### config.mk
export PLATFORM = asap7
export DESIGN_NAME = climate_ctrl_multi
export DESIGN_NICKNAME = d
export VERILOG_FILES = /design/src/rtl/climate_ctrl_multi.sv
export SDC_FILE = /design/constraint.sdc
export NUM_CORES = 1
export LEC_CHECK = 0
export ABC_CLOCK_PERIOD_IN_PS = 360
export BUFFER_PORTS_ARGS = -buffer_cell BUFx2_ASAP7_75t_R
export CORE_UTILIZATION = 35
export CORNER = BC
export DETAILED_ROUTE_END_ITERATION = 8
export PLACE_DENSITY = 0.65
export SETUP_SLACK_MARGIN = 30.0
export SYNTH_ARGS = -nofsm -noshare
export SYNTH_HDL_FRONTEND = slang
export SYNTH_SLANG_ARGS = --single-unit
### constraint.sdc
# times in ps, capacitances in fF
create_clock -name clk -period 360 [get_ports clk]
set_input_delay 36 -clock clk [delete_from_list [all_inputs] [get_ports clk]]
set_output_delay 36 -clock clk [all_outputs]
set_load 0.5 [all_outputs]
### src/rtl/climate_ctrl_multi.sv
// climate_ctrl_multi: N-channel hysteresis climate controller with
// ASCII command decode and a rotating display tick for the LCD path.
`timescale 1ns/1ps
module climate_ctrl_multi #(
    parameter int              N_CH        = 2,
    parameter int              DATA_W      = 8,
    parameter logic [N_CH-1:0] POL         = N_CH'(1),
    parameter int              DEF_HI      = 18,
    parameter int              DEF_LO      = 10,
    parameter int              REFRESH_CYC = 50_000_000
) (
    input  logic                   clk,
    input  logic                   rst_n,
    input  logic [N_CH*DATA_W-1:0] sensor_data,
    input  logic [7:0]             chr_cmd,
    input  logic [7:0]             chr_ch,
    input  logic [7:0]             chr_val0,
    input  logic [7:0]             chr_val1,
    input  logic                   rx_msg_done,
    output logic [N_CH-1:0]        act,
    output logic [N_CH-1:0]        manual,
    output logic                   cmd_ack,
    output logic                   cmd_err,
    output logic                   disp_tick,
    output logic [2:0]             disp_ch,
    output logic [DATA_W-1:0]      disp_val
);

    localparam int CNT_W = (REFRESH_CYC > 1) ? $clog2(REFRESH_CYC) : 1;
    localparam logic [63:0] MAXV = (64'd1 << DATA_W) - 64'd1;

    typedef enum logic [1:0] {
        S_IDLE,
        S_CHECK,
        S_APPLY,
        S_RESP
    } state_t;

    typedef enum logic [1:0] {
        OP_H,
        OP_L,
        OP_M,
        OP_A
    } op_t;

    state_t state_q, state_d;

    logic done1_q, done2_q;
    logic rise;

    logic [7:0] cmd_q, chb_q, b0_q, b1_q;

    op_t              op_q, op_d;
    logic [2:0]       ch_q;
    logic [DATA_W-1:0] val_q;
    logic             mval_q, mval_d;
    logic             err_q, bad_d;

    logic [DATA_W-1:0] hi_q [N_CH];
    logic [DATA_W-1:0] hi_d [N_CH];
    logic [DATA_W-1:0] lo_q [N_CH];
    logic [DATA_W-1:0] lo_d [N_CH];
    logic [N_CH-1:0]   man_q, man_d;
    logic [N_CH-1:0]   act_q, act_d;

    logic [CNT_W-1:0]  cnt_q;
    logic              tick_q;
    logic [2:0]        dch_q;
    logic [2:0]        nxt_q;
    logic [DATA_W-1:0] dval_q;
    logic [DATA_W-1:0] nxt_val;

    logic [7:0]        ch_n, d0, d1, v_w;
    logic [DATA_W-1:0] v_dw, sel_hi, sel_lo;
    logic              dig_ch, dig_0, dig_1, ch_ok, rng_ok;

    function automatic logic is_dig(input logic [7:0] b);
        return (b >= 8'h30) && (b <= 8'h39);
    endfunction

    assign rise = done1_q & ~done2_q;

    // Two-stage sampling of rx_msg_done for the registered edge detect
    always_ff @(posedge clk or negedge rst_n) begin
        if (!rst_n) begin
            done1_q <= 1'b0;
            done2_q <= 1'b0;
        end else begin
            done1_q <= rx_msg_done;
            done2_q <= done1_q;
        end
    end

    // Command FSM state register
    always_ff @(posedge clk or negedge rst_n) begin
        if (!rst_n) state_q <= S_IDLE;
        else        state_q <= state_d;
    end

    // Command FSM next state; edges outside IDLE are dropped
    always_comb begin
        state_d = state_q;
        unique case (state_q)
            S_IDLE:  if (rise) state_d = S_CHECK;
            S_CHECK: state_d = S_APPLY;
            S_APPLY: state_d = S_RESP;
            S_RESP:  state_d = S_IDLE;
            default: state_d = S_IDLE;
        endcase
    end

    assign cmd_ack = (state_q == S_RESP) && !err_q;
    assign cmd_err = (state_q == S_RESP) &&  err_q;

    // Capture the command bytes when a new message is accepted
    always_ff @(posedge clk or negedge rst_n) begin
        if (!rst_n) begin
            cmd_q <= 8'h00;
            chb_q <= 8'h00;
            b0_q  <= 8'h00;
            b1_q  <= 8'h00;
        end else if (state_q == S_IDLE && rise) begin
            cmd_q <= chr_cmd;
            chb_q <= chr_ch;
            b0_q  <= chr_val0;
            b1_q  <= chr_val1;
        end
    end

    // Decode and validate the latched command; 'A' ignores value bytes,
    // 'M' only looks at the units byte
    always_comb begin
        dig_ch = is_dig(chb_q);
        dig_0  = is_dig(b0_q);
        dig_1  = is_dig(b1_q);
        ch_n   = chb_q - 8'h30;
        d0     = b0_q - 8'h30;
        d1     = b1_q - 8'h30;
        v_w    = d0 * 8'd10 + d1;
        v_dw   = DATA_W'(v_w);
        rng_ok = (64'(v_w) <= MAXV);
        ch_ok  = dig_ch && (ch_n < 8'(N_CH));
        sel_hi = '0;
        sel_lo = '0;
        for (int c = 0; c < N_CH; c++) begin
            if (ch_n == 8'(c)) begin
                sel_hi = hi_q[c];
                sel_lo = lo_q[c];
            end
        end
        mval_d = (b1_q != 8'h30);
        op_d   = OP_A;
        bad_d  = !ch_ok;
        case (cmd_q)
            8'h48: begin
                op_d = OP_H;
                if (!dig_0 || !dig_1 || !rng_ok || v_dw < sel_lo)
                    bad_d = 1'b1;
            end
            8'h4C: begin
                op_d = OP_L;
                if (!dig_0 || !dig_1 || !rng_ok || v_dw > sel_hi)
                    bad_d = 1'b1;
            end
            8'h4D: begin
                op_d = OP_M;
                if (!dig_1) bad_d = 1'b1;
            end
            8'h41: op_d = OP_A;
            default: bad_d = 1'b1;
        endcase
    end

    // Register decode results during CHECK
    always_ff @(posedge clk or negedge rst_n) begin
        if (!rst_n) begin
            op_q   <= OP_A;
            ch_q   <= 3'd0;
            val_q  <= '0;
            mval_q <= 1'b0;
            err_q  <= 1'b0;
        end else if (state_q == S_CHECK) begin
            op_q   <= op_d;
            ch_q   <= ch_n[2:0];
            val_q  <= v_dw;
            mval_q <= mval_d;
            err_q  <= bad_d;
        end
    end

    // Per-channel hysteresis evaluation plus the APPLY write
    always_comb begin
        hi_d  = hi_q;
        lo_d  = lo_q;
        man_d = man_q;
        act_d = act_q;
        for (int c = 0; c < N_CH; c++) begin
            if (!man_q[c]) begin
                if (POL[c]) begin
                    if (sensor_data[c*DATA_W +: DATA_W] > hi_q[c])
                        act_d[c] = 1'b1;
                    else if (sensor_data[c*DATA_W +: DATA_W] < lo_q[c])
                        act_d[c] = 1'b0;
                end else begin
                    if (sensor_data[c*DATA_W +: DATA_W] < lo_q[c])
                        act_d[c] = 1'b1;
                    else if (sensor_data[c*DATA_W +: DATA_W] > hi_q[c])
                        act_d[c] = 1'b0;
                end
            end
            if (state_q == S_APPLY && !err_q && ch_q == 3'(c)) begin
                unique case (op_q)
                    OP_H: hi_d[c] = val_q;
                    OP_L: lo_d[c] = val_q;
                    OP_M: begin
                        man_d[c] = 1'b1;
                        act_d[c] = mval_q;
                    end
                    OP_A: begin
                        man_d[c] = 1'b0;
                        act_d[c] = act_q[c];
                    end
                    default: ;
                endcase
            end
        end
    end

    // Channel state registers
    always_ff @(posedge clk or negedge rst_n) begin
        if (!rst_n) begin
            for (int c = 0; c < N_CH; c++) begin
                hi_q[c] <= DATA_W'(DEF_HI);
                lo_q[c] <= DATA_W'(DEF_LO);
            end
            man_q <= '0;
            act_q <= '0;
        end else begin
            hi_q  <= hi_d;
            lo_q  <= lo_d;
            man_q <= man_d;
            act_q <= act_d;
        end
    end

    assign act    = act_q;
    assign manual = man_q;

    // Sensor value of the channel shown at the next tick
    always_comb begin
        nxt_val = '0;
        for (int c = 0; c < N_CH; c++) begin
            if (nxt_q == 3'(c)) nxt_val = sensor_data[c*DATA_W +: DATA_W];
        end
    end

    // Display refresh counter and rotating channel pointer
    always_ff @(posedge clk or negedge rst_n) begin
        if (!rst_n) begin
            cnt_q  <= '0;
            tick_q <= 1'b0;
            dch_q  <= 3'd0;
            nxt_q  <= 3'd0;
            dval_q <= '0;
        end else if (cnt_q == CNT_W'(REFRESH_CYC - 1)) begin
            cnt_q  <= '0;
            tick_q <= 1'b1;
            dch_q  <= nxt_q;
            dval_q <= nxt_val;
            nxt_q  <= (nxt_q == 3'(N_CH - 1)) ? 3'd0 : nxt_q + 3'd1;
        end else begin
            cnt_q  <= cnt_q + CNT_W'(1);
            tick_q <= 1'b0;
        end
    end

    assign disp_tick = tick_q;
    assign disp_ch   = dch_q;
    assign disp_val  = dval_q;

endmodule

After elaboration in Yosys (flattened, before gate mapping)
Cells that the tools add are included.
{ "word_totals": {"register_bits": 128, "word_cells": 121, "inputBits": 51} }
{ "op_classes": {"magnitude_cmp": 13, "add_sub_neg": 6, "bitwise_logic": 2, "multipliers": 1, "n_reduce_logical": 29, "n_eq_ne": 18, "mux": 27} }
{ "op_table": {"columns": ["op", "n"], "rows": [
  ["2-to-1 mux 8 bit", 6],
  ["== test 8 x 7 -> 1 bit (second input constant)", 4],
  ["adder 26 x 1 -> 26 bit (second input constant)", 1],
  ["== test 26 bit (second input constant)", 1],
  ["2-to-1 mux 26 bit", 1],
  [">= comparator 8 x 6 -> 1 bit (second input constant)", 3],
  ["> comparator 8 bit", 3],
  ["<= comparator 8 x 6 -> 1 bit (second input constant)", 3],
  ["< comparator 8 bit", 3],
  ["subtractor 8 x 6 -> 8 bit (second input constant)", 3],
  ["2-to-1 mux 1 bit", 12],
  ["AND reduction 2 bit", 6],
  ["logical AND 1 bit", 10],
  ["adder 8 bit", 1],
  ["== test 2 bit (second input constant)", 4],
  ["== test 8 x 1 -> 1 bit (second input constant)", 1],
  ["zero test 8 bit", 1],
  ["< comparator 8 x 2 -> 1 bit (second input constant)", 1],
  ["multiplier 8 x 3 -> 7 bit (second input constant)", 1],
  ["!= test 8 x 6 -> 1 bit (second input constant)", 1],
  ["case mux 2 bit (4 select lines)", 1],
  ["== test 3 x 1 -> 1 bit (second input constant)", 2],
  ["zero test 3 bit", 2],
  ["!= test 2 bit (second input constant)", 3],
  ["other kinds (13)", 22]
]} }

Depth between registers and ports, before layout
Gate-level depths: netlist of the first run.
{ "logic_depth": {"depth_word": 8, "depth_mapped": 16, "mapped_depth_nobuf": 15} }

Least setup slack after synthesis of the first run
No wires, ideal clock.
{ "synth_timing": {"kind": "reg-to-reg", "startpoint": "reg b0_q[2]", "endpoint": "reg err_q", "arrival_ps": 387.4, "path_slack_ps": -42.2, "required_time_ps": 345.3, "path_stages_with_launch": 15, "path_cell_list": "DFFASRHQNx1 > NOR2x1 > FAx1 > XNOR2x2 > FAx1 > FAx1 > FAx1 > XOR2x2 > OR3x1 > AND3x1 > OA21x2 > OR2x2 > AO221x1 > OA211x2 > OA31x2"} }
{ "synth_between": {"elab_chain_len": 7} }
{ "synth_lines": {"columns": ["item", "line", "text"], "rows": [
  ["start, declared", "51", "logic [7:0] cmd_q, chb_q, b0_q, b1_q;"],
  ["start signal, assigned", "125", "b0_q <= chr_val0;"],
  ["subtractor 8 x 6 -> 8 bit, or another cell as far along", "137", "d0 = b0_q - 8'h30;"],
  ["multiplier 8 x 3 -> 7 bit or logical AND 1 bit (tied branches)", "139, 78", null],
  ["adder 8 bit or zero test 1 bit (tied branches)", "139, 157, 162", null],
  ["> comparator 8 bit, or another cell as far along", "162", "if (!dig_0 || !dig_1 || !rng_ok || v_dw > sel_hi)"],
  ["logical OR 1 bit (on tied branches)", "162, 157", null],
  ["2-to-1 mux 1 bit (on tied branches)", "162, 157", null],
  ["case mux 1 bit (4 select lines) *", "154", "case (cmd_q)"],
  ["end signal, assigned", "181", "err_q <= 1'b0;"],
  ["end signal, assigned", "187", "err_q <= bad_d;"],
  ["end, declared", "57", "logic err_q, bad_d;"]
]} }
Mark *: on every way between the ends. The rest lies on a longest branch, timed or not.
A chain may end at the register's enable or synchronous reset.

Worst setup path in the final report of the first run
Same ends and word-level chain as after synthesis.

==> impl_metrics.tcl, run 1 <==
set metrics [dict create \
    status "finished with violations" \
    failed_checks "negative setup slack" \
    die_y_um 19.01 \
    tritoncts "built" \
    hold_violations 0 \
    track_usage_pct 7.059 \
    dp_hpwl_um 1485 \
    path_common_cell "FAx1" \
    io_buffers 68 \
    ys_types 38 \
    vias_per_cell 6.601 \
    synthArstFlopShare_pct 100.0 \
    p_per_area_nw_per_um2 19410 \
    worstHoldPathType "in2reg" \
    start_kind "flip-flop" \
    clk_latency_ps 62 \
    critPathBufInv 0 \
    slew_headroom_pct 62.56 \
    num_vias 7169 \
    instances_no_fill 1086 \
    mostFrequentLayoutCells "136 x BUFx2, 128 x DFFASRHQNx1, 128 x TIEHIx1, 63 x INVx1, 50 x AO21x1" \
    rows 62 \
    synth_largest_area_cell "DFFASRHQNx1" \
    die_w_um 19.01 \
    cts_max_level 4 \
    wl_per_cell_um 1.862 \
    leakage_nw 65.16 \
    cp-end-kind "flip-flop" \
    area_delta_synth_final_pct 24.53 \
    wl_um 2022 \
    path_clk_slew_ps 12 \
    finalMaxSlewViolations 0 \
    fin_skew_ps 4.148 \
    place.gp.congestion 0.5438 \
    yosys.area.top_type_share_pct 47.91 \
    ys_ff_latch 128 \
    first_pass_iters 4 \
    dieArea_um2 361.4 \
    fmax_mhz 2605 \
    timing.hold.ws_ps 2.656 \
    cts.sink_count 128 \
    critPathRequiredTime_ps 406 \
    cp.arrival_ps 430 \
    synth.cell_area_um2 101.3 \
    core_um2 283.8 \
    ant_nets 0 \
    postSynthAreaPerCell_um2 0.1516 \
    ir_drop_mv 8.477 \
    fin_setup_tns_ps -23.95 \
    drc 0 \
    cts_max_path_buffers 2 \
    cts_root_buf "BUFx4" \
    synth_cells 668 \
    worst_slew_pin_slew_ps 119.8 \
    drive_above_1_share_pct 36.59 \
    cts_inserted_buffers 17 \
    fin_util_pct 44.43 \
    ys_seq_area_share_pct 47.91 \
    grt_overflow_total 0 \
    finalSetupViolations 1 \
    period_needed_ps 383.9 \
    boundaryPins 69 \
    crit_path_max_incr_delay_ps 47 \
    setup_ws_ps -23.95 \
    grt_max_degree 51 \
    placed_cells 983 \
    crit_chain "NOR2x1 > FAx1 > FAx1 > XOR2x2 > FAx1 > FAx1 > XOR2x2 > OR3x1 > AND3x1 > OA21x2 > OR2x2 > AO221x1 > OA211x2 > OA31x2" \
    cp_max_fo 4 \
    grt_pass1_vias 6557 \
    nNetsFinal 1006 \
    layout_commonest_cell "BUFx2" \
    start_util_pct 35.68 \
    slowest_stage "FAx1" \
    dp_slack_ps -25.15 \
    cp_top_family "adder cells" \
    synth-main-ff-cell "DFFASRHQNx1" \
    period_share_pct 106.7 \
    drtIter0Drc 176 \
    crit_type "reg2reg" \
    rsz0062_at_grt "true" \
    cap_violations 0 \
    insertedDiodeCount 0 \
    yosys_warnings 1 \
    synth_area_leaders "DFFASRHQNx1 48%, AO21x1 4.3%, AOI21x1 3.9%" \
    grt_pass1_wl_um 3313 \
]
-- worst paths after layout --
kind,end,start,depth (start not counted),slack (ps)
max,err_q$_DFFE_PN0P_,b0_q[2]$_DFFE_PN0P_,14,-24
min,disp_val[0]$_DFFE_PN0P_,sensor_data[8],3,3
max reg2reg,err_q$_DFFE_PN0P_,b0_q[2]$_DFFE_PN0P_,14,-24
min reg2reg,ch_q[1]$_DFFE_PN0P_,ch_q[1]$_DFFE_PN0P_,1,39
max in group asynchronous,op_q[1]$_DFFE_PN1P_,rst_n,5,269
min in group asynchronous,hi_q[9]$_DFFE_PN1P_,rst_n,4,8
-- kinds of logic after synthesis --
| kind of cell | synth area share (%) |
|---|---|
| simple gates | 18.44 |
| compound gates | 20.30 |
| flops | 47.91 |
| buf+inv | 4.924 |
| xor+xnor | 4.449 |
| fa+ha+maj | 3.930 |
| other cells | 0.04319 |
-- metrics by stage --
step | power, mW | cell area, um2
floorplan | 1.626 | 106.8
global placement | 1.825 | 115.5
detailed placement | 1.837 | 115.5
CTS | 2.456 | 125.9
global route | 2.537 | 126.1
finish | 2.448 | 126.1
-- final cells by class --
type | instances | area (um2)
Tie cell | 128 | 5.599
Clock buffer | 22 | 4.476
Inverter | 64 | 2.814
Clock inverter | 10 | 0.8602
Sequential cell | 128 | 48.52
Tap cell | 124 | 3.616
Multi-Input combinational cell | 446 | 47.75
Timing Repair Buffer | 164 | 12.48
Fill cell | 1399 | 157.7
-- worst reg2reg max path, stage delays in order, from the launching register on --
cell and delay (ps):
DFFASRHQNx1 44, NOR2x1 15, FAx1 25, FAx1 47, XOR2x2 32, FAx1 19, FAx1 22, XOR2x2 31
OR3x1 15, AND3x1 23, OA21x2 19, OR2x2 17, AO221x1 21, OA211x2 19, OA31x2 19
-- cell usage after synthesis (3+ instances only) --
master	count
AND2x2	24
AND3x1	44
AND4x1	11
AO21x1	50
AO221x1	14
AO22x1	3
AO32x1	4
AOI21x1	34
BUFx2	28
DFFASRHQNx1	128
FAx1	6
INVx1	64
MAJx2	21
NAND2x1	43
NOR2x1	42
OA211x2	22
OA21x2	36
OAI21x1	15
OR2x2	12
OR3x1	12
OR3x4	3
OR4x1	3
OR5x1	4
XNOR2x2	14
XOR2x2	13
-- state kept, by name, indices dropped and copies added (netlist names), 3 cells and up --
name and cells:
b0_q 8, b1_q 8, ch_q 3, chb_q 8, cmd_q 8, cnt_q 26, disp_ch 3, disp_val 8
hi_q 16, lo_q 16, nxt_q 3, val_q 8
-- power by group --
group          leakage, nW  switching (mW)  internal (mW)
clock network         4.91           0.239          0.365
registers             13.8           0.125          0.551
logic                 46.5           0.552          0.617
total                 65.2           0.916           1.53
-- layer usage --
| metal | GRT usage, % | vias up | routed length, um |
|---|---|---|---|
| M7 | 0 | - | 0 |
| M6 | 0 | 0 | 0 |
| M5 | 1.883 | 0 | 51 |
| M4 | 2.049 | 37 | 164 |
| M3 | 13.72 | 344 | 972 |
| M2 | 17.00 | 4057 | 834 |
| M1 | - | 2731 | - |
-- repair_timing --
item | in CTS | in global routing
gates resized for setup | 1 | 1
setup buffers | 0 | 2
hold endpoints to repair | 57 | 0
pin swaps | 1 | 0
endpoints found under the setup margin | 3 | 4
hold buffers | 69 | 0
Note: power is estimated with default switching activity, not from simulation.
==> run 2: changes to the inputs <==
- PLACE_DENSITY: 0.65 -> 0.53
==> run 2 against run 1 <==
The flow still finishes with violations (negative setup slack). Design area fell by 0.36%. Cell count barely moved. Clock power fell by 6.6%. Highest routed layer unchanged.
==> impl_metrics.tcl, run 2 (synthesis gave the netlist of run 1 again) <==
set metrics [dict create \
    dp_hpwl_um 1510 \
    cap_violations 0 \
    track_usage_pct 6.988 \
    crit_path_end "err_q$_DFFE_PN0P_" \
    leakage_nw 64.62 \
    grt_pass1_vias 6428 \
    grt_max_degree 62 \
    grt_overflow_total 0 \
    cts_max_level 4 \
    period_needed_ps 383.6 \
    ir_drop_mv 6.474 \
    hold_violations 0 \
    drtIter0Drc 153 \
    period_share_pct 106.6 \
    p_per_area_nw_per_um2 19300 \
    rows 62 \
    area_delta_synth_final_pct 24.09 \
    start_util_pct 35.68 \
    boundaryPins 69 \
    largest_register_ffs 26 \
    cp_max_fo 4 \
    fin_skew_ps 6.549 \
    mostFrequentLayoutCells "136 x BUFx2, 128 x DFFASRHQNx1, 128 x TIEHIx1, 62 x INVx1, 50 x AO21x1" \
    worst_slew_pin_slew_ps 182.0 \
    first_pass_iters 4 \
    finalMaxSlewViolations 0 \
    num_vias 6977 \
    failed_checks "negative setup slack" \
    fillers 1501 \
    nNetsFinal 1005 \
    drive_above_1_share_pct 36.63 \
    finalInstanceArea_um2 125.7 \
    place.gp.congestion 0.5322 \
    cp.arrival_ps 430 \
    dp_slack_ps -26.72 \
    status "finished with violations" \
    vias_per_cell 6.430 \
    die_w_um 19.01 \
    multi_input_area_um2 47.75 \
    setup_ws_ps -23.59 \
    die_y_um 19.01 \
    core_um2 283.8 \
    top_register "cnt_q" \
    finalSetupViolations 1 \
    placed_cells 983 \
    layout_commonest_cell "BUFx2" \
    total_power_mw 2.425 \
    fmax_mhz 2607 \
    wl_um 2013 \
    dpl_cell_area_um2 115.5 \
    r2r-end "err_q$_DFFE_PN0P_" \
    cts.sink_count 128 \
    clk_latency_ps 65 \
    cts_max_path_buffers 2 \
    worstHoldPathType "in2async" \
    io_buffers 68 \
    critPathRequiredTime_ps 406 \
    ant_nets 0 \
    wl_per_cell_um 1.855 \
    worstSetupStartpoint "b0_q[2]$_DFFE_PN0P_" \
    cts_inserted_buffers 17 \
    start_kind "flip-flop" \
    fin_setup_tns_ps -23.59 \
    rsz0062_at_grt "true" \
    crit_type "reg2reg" \
    path_clk_slew_ps 13 \
    cp-end-kind "flip-flop" \
    tritoncts "built" \
    instances_no_fill 1085 \
    r2r_start "b0_q[2]$_DFFE_PN0P_" \
    ff2ff_setup_slack_ps -24 \
    dieArea_um2 361.4 \
    top_regs "cnt_q: 26 flops, hi_q: 16 flops, lo_q: 16 flops" \
    seq_area_um2 48.52 \
    slew_headroom_pct 43.13 \
    cts_root_buf "BUFx4" \
    drc 0 \
    insertedDiodeCount 0 \
    reg2reg_depth 15 \
    grt_pass1_wl_um 3221 \
]
[run 2: cell types whose count changed in the layout (fill, tap and decap cells not counted), sizes merged]
cell,before,now
BUF,186,184
INV,74,75
[run 2: worst min path at each step]
stage               cells past startpoint            start                 endpoint  slack (ps)
global route                            3  sensor_data[11]  disp_val[3]$_DFFE_PN0P_           1
CTS                                     3  sensor_data[11]  disp_val[3]$_DFFE_PN0P_           2
detailed placement                      1      rx_msg_done        done1_q$_DFF_PN0_          37
global placement                        1      rx_msg_done        done1_q$_DFF_PN0_          37
finish                                  2            rst_n      lo_q[0]$_DFFE_PN0P_           4
floorplan                               0            rst_n     hi_q[12]$_DFFE_PN1P_          10
[run 2: where the power goes]
part	switching, mW	total (mW)	internal [mW]
sequential	0.128	0.679	0.551
combinational	0.549	1.18	0.633
clock	0.239	0.564	0.325
total	0.917	2.43	1.51
[run 2: layer usage]
layer / track usage [%] / wire length [um]
M7: 0 / 0
M6: 0 / 0
M5: 1.973 / 43
M4: 2.146 / 124
M3: 13.54 / 972
M2: 16.68 / 872
[run 2: per-stage QoR]
step | hold slack (ps) | utilization (%)
floorplan | 10.21 | -
global placement | 37.17 | 40.71
detailed placement | 37.18 | 40.71
CTS | 1.828 | 44.24
global route | 1.462 | 44.27
finish | 3.580 | 44.27
[run 2: layout make-up]
cell class / count / share of cell area (%)
Sequential cell: 128 / 38.61
Multi-Input combinational cell: 446 / 38.00
Timing Repair Buffer: 163 / 9.885
Tie cell: 128 / 4.455
Clock buffer: 21 / 3.167
Tap cell: 124 / 2.877
Inverter: 64 / 2.251
Clock inverter: 11 / 0.7541
[run 2: critical path: stages (launching register included)]
cell and delay, ps:
DFFASRHQNx1 44, NOR2x1 14, FAx1 24, FAx1 38, BUFx3 18, XOR2x2 25
FAx1 17, FAx1 22, XOR2x2 31, OR3x1 15, AND3x1 23, OA21x2 19
OR2x2 16, AO221x1 21, OA211x2 19, OA31x2 19
[run 2: timing repair]
item,4_1_cts,5_1_grt
cloned,0,0
setup buffers,2,1
endpoints found under the setup margin,4,4
pin swaps,4,0
hold endpoints to repair,35,0
hold buffers,67,0
resized for setup,2,1
